### config.mk
export PLATFORM = asap7
export DESIGN_NAME = filt_cici_ctrl
export DESIGN_NICKNAME = d
export VERILOG_FILES = /design/src/rtl/filt_cici_ctrl.sv
export SDC_FILE = /design/constraint.sdc
export NUM_CORES = 1
export LEC_CHECK = 0
export ABC_AREA = 1
export BUFFER_PORTS_ARGS = -buffer_cell BUFx2_ASAP7_75t_R
export CAP_MARGIN = 0
export CORE_ASPECT_RATIO = 1.5
export CORE_MARGIN = 1
export CORE_UTILIZATION = 50
export CORNER = BC
export DETAILED_ROUTE_END_ITERATION = 16
export GPL_TIMING_DRIVEN = 1
export PLACE_DENSITY = 0.85
export SLEW_MARGIN = 30
export SYNTH_ARGS = -nofsm -noshare
export SYNTH_HDL_FRONTEND = slang
export SYNTH_SLANG_ARGS = --single-unit
### constraint.sdc
# times in ps, capacitances in fF
create_clock -name i_clk -period 200 [get_ports i_clk]
set_input_delay 30 -clock i_clk [delete_from_list [all_inputs] [get_ports i_clk]]
set_output_delay 30 -clock i_clk [all_outputs]
set_load 2 [all_outputs]
### src/rtl/filt_cici_ctrl.sv
// CIC interpolator sequencer. Runs on the fast clock and replaces the divided
// slow clock with a comb strobe (one cycle in R) and a continuous integrator
// enable. Samples arrive over valid/ready, one per slow period. A missing
// sample is replaced by zero and flagged. A stop flushes the filter with
// order*diff_delay zero-valued slow periods.
module filt_cici_ctrl #(
  parameter int gp_max_interpolation = 64,
  parameter int gp_cnt_width         = $clog2(gp_max_interpolation),
  parameter int gp_order             = 3,
  parameter int gp_diff_delay        = 1,
  parameter int gp_inp_width         = 16,
  parameter int gp_dp_latency        = 2
) (
  input  logic                    i_clk,
  input  logic                    i_rst,
  input  logic                    i_start,
  input  logic                    i_stop,
  input  logic [gp_cnt_width-1:0] i_rate,
  input  logic                    i_s_valid,
  input  logic [gp_inp_width-1:0] i_s_data,
  output logic                    o_s_ready,
  output logic                    o_dp_clr,
  output logic                    o_comb_ena,
  output logic                    o_integ_ena,
  output logic [gp_inp_width-1:0] o_cic_data,
  output logic                    o_m_valid,
  output logic [gp_cnt_width-1:0] o_phase,
  output logic                    o_busy,
  output logic                    o_underrun,
  input  logic                    i_clr_underrun
);

  localparam logic [1:0] ST_IDLE  = 2'd0;
  localparam logic [1:0] ST_RUN   = 2'd1;
  localparam logic [1:0] ST_FLUSH = 2'd2;

  localparam int FLUSH_LEN = gp_order * gp_diff_delay;
  localparam int FCW       = (FLUSH_LEN < 1) ? 1 : $clog2(FLUSH_LEN + 1);

  logic [1:0]              state;
  logic [gp_cnt_width-1:0] phase;
  logic [gp_cnt_width-1:0] rate_m1;     // latched R-1, so the wrap test is a plain compare
  logic [gp_cnt_width-1:0] rate_m1_nxt;
  logic [FCW-1:0]          flush_cnt;
  logic                    stop_pend;
  logic                    wrap;
  logic                    underrun_set;
  int                      rate_c;

  // Integrator-enable delay line; the last tap is the datapath output valid.
  logic [gp_dp_latency-1:0] vld_pipe;
  logic [gp_dp_latency:0]   vld_in;

  assign wrap         = (phase == rate_m1);
  assign o_s_ready    = (state == ST_RUN) && wrap && !stop_pend;
  assign underrun_set = o_s_ready && !i_s_valid;
  assign o_phase      = phase;
  assign o_busy       = (state != ST_IDLE);
  assign vld_in       = {vld_pipe, o_integ_ena};
  assign o_m_valid    = vld_pipe[gp_dp_latency-1];

  // Clamp the requested rate into 2..gp_max_interpolation, expressed as R-1.
  always_comb begin
    rate_c = int'(i_rate);
    if (rate_c < 2)                         rate_c = 2;
    else if (rate_c > gp_max_interpolation) rate_c = gp_max_interpolation;
    rate_m1_nxt = gp_cnt_width'(rate_c - 1);
  end

  // Sequencer: phase counter, state transitions, strobes and the comb-input sample.
  always_ff @(posedge i_clk or posedge i_rst) begin
    if (i_rst) begin
      state       <= ST_IDLE;
      phase       <= '0;
      rate_m1     <= gp_cnt_width'(1);
      flush_cnt   <= '0;
      stop_pend   <= 1'b0;
      o_dp_clr    <= 1'b0;
      o_comb_ena  <= 1'b0;
      o_integ_ena <= 1'b0;
      o_cic_data  <= '0;
    end else begin
      o_dp_clr   <= 1'b0;
      o_comb_ena <= 1'b0;
      case (state)
        ST_IDLE: begin
          // A stop arriving alongside start is simply not looked at here.
          if (i_start) begin
            rate_m1     <= rate_m1_nxt;
            phase       <= '0;
            stop_pend   <= 1'b0;
            o_dp_clr    <= 1'b1;
            o_integ_ena <= 1'b1;
            state       <= ST_RUN;
          end
        end
        ST_RUN: begin
          if (i_stop) stop_pend <= 1'b1;
          if (wrap) begin
            // Comb strobe lands on phase 0 regardless of whether a sample arrived.
            phase      <= '0;
            o_comb_ena <= 1'b1;
            if (stop_pend) begin
              o_cic_data <= '0;
              flush_cnt  <= FCW'(FLUSH_LEN);
              stop_pend  <= 1'b0;
              state      <= ST_FLUSH;
            end else if (i_s_valid) begin
              o_cic_data <= i_s_data;
            end else begin
              o_cic_data <= '0;
            end
          end else begin
            phase <= phase + gp_cnt_width'(1);
          end
        end
        ST_FLUSH: begin
          if (wrap) begin
            phase <= '0;
            if (flush_cnt <= FCW'(1)) begin
              flush_cnt   <= '0;
              o_integ_ena <= 1'b0;
              state       <= ST_IDLE;
            end else begin
              flush_cnt  <= flush_cnt - FCW'(1);
              o_comb_ena <= 1'b1;
            end
          end else begin
            phase <= phase + gp_cnt_width'(1);
          end
        end
        default: begin
          state       <= ST_IDLE;
          phase       <= '0;
          o_integ_ena <= 1'b0;
        end
      endcase
    end
  end

  // Sticky underrun flag; a new underrun beats a simultaneous clear.
  always_ff @(posedge i_clk or posedge i_rst) begin
    if (i_rst)               o_underrun <= 1'b0;
    else if (underrun_set)   o_underrun <= 1'b1;
    else if (i_clr_underrun) o_underrun <= 1'b0;
  end

  // Shift the integrator enable through the datapath latency.
  always_ff @(posedge i_clk or posedge i_rst) begin
    if (i_rst) vld_pipe <= '0;
    else       vld_pipe <= vld_in[gp_dp_latency-1:0];
  end

endmodule

==> results.toml, run 1 <==
[worst_hold_path]
worst_hold_path_type = "in2reg"

[floorplan]
effective_utilization_at_floorplan_pct = 51.3
core-area_um2 = 63.5
placement_rows = 36
chipHeight_um = 11.9
io_pins = 57
die_w_um = 8.59
fp.dieArea_um2 = 102

[timing]
time_the_worst_path_needs_with_i_o_delays_and_setup_ps = 206
max-slew-margin-rel_pct = 78.8
worst_slack_ps = -6.50
tns_ps = -6.50
worst_pin_slew_ps = 67.8
clock_skew_ps = 3.85
report.final.hold_viol_count = 0
max_freq_ghz = 4.84
final.hold.worst_slack_ps = 2.02
timing.final.max_slew_violations = 0
timing.final.crit_share_pct = 103
grt_setup_unrepaired = "true"
setup_viol_count_final = 1

[worst_setup_path]
max_incr_delay_on_cp_ps = 51
setup.worst_path.start_class = "register"
crit_family = "flip-flops"
critPathKind = "reg2out"
crit_path_end_kind = "output port"
cp.buffers_inverters = 2
data_arrival_critical_path_ps = 177
worst-path-max-fanout = 2
critical_path_required_ps = 170
slowest_stage = "DFFASRHQNx1_ASAP7_75t_R"
crit_path_cell_trace = "XOR2x2, NOR2x2, NAND3x2, INVx4, AND3x1, BUFx3"

[power_and_ir_drop]
overall_power_mw = 0.423
power.static_leakage_nw = 28.5
p_int_mw = 0.295
clock_power_share_pct = 45.6
total_switching_power_mw = 0.128
powerDensity_nw_per_um2 = 9470
power.share.combinational_pct = 10.5
vdd.ir_drop.worst_uv = 3060
power.share.switching_pct = 30.3
sequentialPowerShare_pct = 43.9

[route]
wirelength_m2_um = 206
wirelength_um = 628
topRoutingLayerUsed = "M5"
route.vias.total = 2324
avgViaCountPerCell = 5.40
m3WireLength_um = 350
m4_wirelength_um = 44
drt-wirelength-per-cell_um = 1.46
dr.first_iter.drc_count = 22
antenna_violating_nets_post_route = 0
detailedRoute.firstPassIterationCount = 4
detail_route.drc_violations = 0

[placement]
post_dp_cell_area_um2 = 41.4
detailedPlacementHpwl_um = 462
gpl.final_weighted_congestion = 0.538
port-buffer-count = 56

[logic_synthesis]
syn-cell-area_um2 = 32.6
synth_seq_area_share_pct = 45.3
synth.distinct_cells = 27
yosys_register_bits = 39
share_of_yosys_cell_area_claimed_by_the_top_area_cell_type_pct = 45.3
synthCells = 224
yosys-top-cells-area = "DFFASRHQNx1_ASAP7_75t_R 45%, NAND2x1_ASAP7_75t_R 12%, OAI21x1_ASAP7_75t_R 8.6%"
netlist.top_cell.by_area = "DFFASRHQNx1_ASAP7_75t_R"
syn_avg_cell_area_um2 = 0.146
ys_warn_count = 1

[global_routing]
vias_in_the_first_global_route = 2284
globalRouteTotalUtil_pct = 7.51
grt_first_pass_wirelength_um = 996
grt_start_max_net_pins = 40
grt_remaining_overflow = 0

[clocking]
cts_tree = "built"
cts.htree.levels = 2
clock_path_buffers = 2
clk_latency_ps = 39
numCtsBuffers = 5
numClockSinks = 39
clk_transition_reported_paths_ps = 28
cts_root_buf = "BUFx2_ASAP7_75t_R"

[finish]
most_common_library_cell_in_the_layout_ignoring_fill_and_taps = "BUFx2_ASAP7_75t_R"
antenna-diode-count = 0
final_cell_mix = "62 x BUFx2_ASAP7_75t_R, 44 x NAND2x1_ASAP7_75t_R, 40 x INVx1_ASAP7_75t_R, 39 x DFFASRHQNx1_ASAP7_75t_R, 39 x TIEHIx1_ASAP7_75t_R"
layout-drive-gt1-share_pct = 38.5
area_growth_syn_to_layout_pct = 37.0
design.final.nets = 385
layout.cell_area.non_filler_um2 = 44.7

[run]
cap_viol_max_count = 0

[outcome]
status = "finished, violations left"
failed_checks = "negative setup slack"
==> final cells by class <==
| class | count | area [µm²] |
|---|---|---|
| clock inverter | 1 | 0.0729 |
| fill | 300 | 18.9 |
| tie | 39 | 1.71 |
| clock buffer | 7 | 0.773 |
| sequential | 39 | 14.8 |
| multi-input combinational | 137 | 15.4 |
| tap | 72 | 2.10 |
| timing repair buffer | 93 | 7.89 |
| inverter | 42 | 1.90 |
==> flip-flops by register name (all words and copies together) (netlist names) <==
name	count
o_dp_clr	1
rate_m1	6
o_cic_data	16
o_phase	6
o_comb_ena	1
flush_cnt	2
stop_pend	1
o_underrun	1
vld_pipe	2
state	2
o_integ_ena	1
==> worst register-to-register path: cells and delay by family, from the launching register on <==
kind	cells	stage delay, ps
XOR/XNOR	1	30
buffers and inverters	3	42
AND/OR/NAND/NOR	4	53
AO/OA/AOI/OAI	1	7
flip-flops	1	51
==> final timing paths <==
kind,depth (start not counted),slack (ps),to,startpoint
setup / recovery,6,-6,o_s_ready,o_phase[0]
min in group asynchronous,3,4,vld_pipe[1],i_rst
max in group asynchronous,3,156,rate_m1[0],i_rst
hold reg to reg,1,28,vld_pipe[1],vld_pipe[0]
setup reg to reg,9,4,o_cic_data[7],o_phase[0]
hold / removal,3,2,o_cic_data[5],i_s_data[5]
==> power by group through the flow <==
| stage | Sequential, mW | Clock, mW | Combinational, mW |
|---|---|---|---|
| finish | 0.186 | 0.193 | 0.0446 |
| global route | 0.186 | 0.202 | 0.0468 |
| CTS | 0.186 | 0.195 | 0.0442 |
| detailed placement | 0.192 | 0 | 0.0435 |
| global placement | 0.192 | 0 | 0.0432 |
| floorplan | 0.192 | 0 | 0.0248 |
==> stage by stage <==
stage,setup slack [ps],util [%],cells
2_1_floorplan,7.53,-,262
3_3_place_gp,8.80,65.2,400
3_5_place_dp,7.42,65.2,400
4_1_cts,-12.2,67.3,414
5_1_grt,-12.3,70.3,430
6_report,-6.50,70.3,430
==> synth_stat cells (all sizes together) <==
| cell | instances |
|---|---|
| OR4 | 3 |
| OA21 | 4 |
| NAND3 | 1 |
| DFFASRHQN | 39 |
| AOI22 | 3 |
| AOI21 | 9 |
| AND3 | 3 |
| XOR2 | 12 |
| AO21 | 4 |
| OR2 | 1 |
| XNOR2 | 4 |
| OA31 | 1 |
| NOR2 | 11 |
| OAI21 | 24 |
| BUF | 5 |
| OAI22 | 3 |
| NOR3 | 1 |
| NAND2 | 49 |
| TIEHI | 1 |
| AND2 | 4 |
| INV | 42 |
==> per-layer routing <==
| metal | vias up | global-route usage, % |
|---|---|---|
| M5 | 0 | 2.85 |
| M6 | 0 | 0 |
| M3 | 117 | 17.3 |
| M2 | 1266 | 14.1 |
| M4 | 26 | 2.25 |
| M1 | 915 | - |
| M7 | - | 0 |
==> cells by family (layout without fill, tap and decap cells) <==
family | count (synthesis) | after routing | synth area share [%]
compound gates | 48 | 48 | 17.5
buf+inv | 47 | 143 | 7.51
flops | 39 | 39 | 45.3
xor+xnor | 16 | 16 | 7.87
simple gates | 73 | 73 | 21.6
other cells | 1 | 39 | 0.134
==> timing repair <==
item                       in CTS  in global routing
resized for setup               1                  8
hold buffers                    2                  0
setup buffers                   4                 14
pin swaps                       4                  2
hold endpoints to repair        1                  0
setup endpoints to repair       1                 17
gates cloned                    0                  2
Power figures use the tool's default switching activity.
==> inputs of run 2 (changes only) <==
--- a/config.mk
+++ b/config.mk
@@ -15,6 +15,7 @@
 export DETAILED_ROUTE_END_ITERATION = 16
 export GPL_TIMING_DRIVEN = 1
 export PLACE_DENSITY = 0.85
+export SKIP_CTS_REPAIR_TIMING = 1
 export SLEW_MARGIN = 30
 export SYNTH_ARGS = -nofsm -noshare
 export SYNTH_HDL_FRONTEND = slang
==> results.toml, run 2 (same netlist as run 1, synthesis figures left out) <==
[timing]
final.hold.worst_slack_ps = 2.17
max-slew-margin-rel_pct = 78.7
grt_setup_unrepaired = "true"
report.final.hold_viol_count = 0
worst_pin_slew_ps = 68.3
worst_slack_ps = -15.2
timing.final.max_slew_violations = 0
clock_skew_ps = 3.87
max_freq_ghz = 4.65
tns_ps = -74.6
time_the_worst_path_needs_with_i_o_delays_and_setup_ps = 215
timing.final.crit_share_pct = 108
setup_viol_count_final = 17

[worst_setup_path]
crit_path_end_kind = "output port"
critical_path_required_ps = 170
slowest_stage = "DFFASRHQNx1_ASAP7_75t_R"
max_incr_delay_on_cp_ps = 52
crit_path_cell_trace = "XOR2x2, NOR2x2, NAND3x2, INVx4, AND3x1, BUFx3"
setup.worst_path.start_class = "register"
data_arrival_critical_path_ps = 185
critPathKind = "reg2out"
worst-path-max-fanout = 4

[floorplan]
die_w_um = 8.59
effective_utilization_at_floorplan_pct = 51.3
chipHeight_um = 11.9
io_pins = 57
fp.dieArea_um2 = 102
placement_rows = 36
core-area_um2 = 63.5

[power_and_ir_drop]
powerDensity_nw_per_um2 = 9530
overall_power_mw = 0.422
power.static_leakage_nw = 28.1
vdd.ir_drop.worst_uv = 3060

[worst_hold_path]
worst_hold_path_type = "in2reg"

[clocking]
clk_latency_ps = 39
cts.htree.levels = 2
numCtsBuffers = 5
clk_transition_reported_paths_ps = 27
numClockSinks = 39
clock_path_buffers = 2
cts_root_buf = "BUFx2_ASAP7_75t_R"
cts_tree = "built"

[finish]
design.final.nets = 383
final_util_pct = 69.8
layout-drive-gt1-share_pct = 37.6
area_growth_syn_to_layout_pct = 35.9
layout.cells.non_filler = 428
largest_register = "o_cic_data"
most_common_library_cell_in_the_layout_ignoring_fill_and_taps = "BUFx2_ASAP7_75t_R"
antenna-diode-count = 0
largest_register_ff_count = 16
final_cell_mix = "62 x BUFx2_ASAP7_75t_R, 44 x NAND2x1_ASAP7_75t_R, 40 x INVx1_ASAP7_75t_R, 39 x DFFASRHQNx1_ASAP7_75t_R, 39 x TIEHIx1_ASAP7_75t_R"
layout.cell_area.non_filler_um2 = 44.3

[outcome]
status = "finished, violations left"
failed_checks = "negative setup slack"

[route]
route.vias.total = 2316
detail_route.drc_violations = 0
drt-wirelength-per-cell_um = 1.44
antenna_violating_nets_post_route = 0
avgViaCountPerCell = 5.41
dr.first_iter.drc_count = 22
wirelength_um = 618
detailedRoute.firstPassIterationCount = 4

[global_routing]
grt_first_pass_wirelength_um = 982
globalRouteTotalUtil_pct = 7.39
vias_in_the_first_global_route = 2259
grt_start_max_net_pins = 40
grt_remaining_overflow = 0

[placement]
placed_cells = 400
detailedPlacementHpwl_um = 462
gpl.final_weighted_congestion = 0.538
place_worst_setup_slack_ps = 7.42
port-buffer-count = 56
post_dp_cell_area_um2 = 41.4

[run]
cap_viol_max_count = 0
run 2: power breakdown:
group          leakage (nW)  internal [mW]          switching, mW  total (mW)
sequential             4.25          0.186  0.0000000000000000230       0.186
clock                 0.647         0.0929                 0.0993       0.192
combinational          23.2         0.0162                 0.0283      0.0445
total                  28.1          0.295                  0.128       0.422
run 2: routing by layer:
| layer | up-vias | wire length, µm | global-route usage [%] |
|---|---|---|---|
| M1 | 911 | - | - |
| M2 | 1270 | 205 | 14.1 |
| M3 | 109 | 345 | 16.7 |
| M4 | 26 | 41 | 2.25 |
| M5 | 0 | 26 | 2.85 |
| M6 | 0 | 0 | 0 |
| M7 | - | 0 | 0 |
run 2: worst paths after layout:
path                       slack, ps         from  depth (start not counted)             end
setup / recovery                 -15   o_phase[3]                          6       o_s_ready
hold / removal                     2  i_s_data[5]                          3   o_cic_data[5]
setup reg to reg                  -6   o_phase[3]                          9  o_cic_data[13]
hold reg to reg                   29  vld_pipe[0]                          1     vld_pipe[1]
max in group asynchronous        156        i_rst                          3      rate_m1[0]
min in group asynchronous          4        i_rst                          3     vld_pipe[1]
run 2: final cells by class:
cell class	count	area, µm²
clock inverter	1	0.0729
tap	72	2.10
inverter	42	1.90
clock buffer	7	0.773
tie	39	1.71
timing repair buffer	91	7.65
multi-input combinational	137	15.3
sequential	39	14.8
fill	312	19.2
run 2: worst max-delay path, delay by kind of cell (launching register included):
family / cells / cell delay [ps]
flip-flops: 1 / 52
AND/OR/NAND/NOR: 3 / 41
XOR/XNOR: 1 / 31
buffers and inverters: 2 / 20
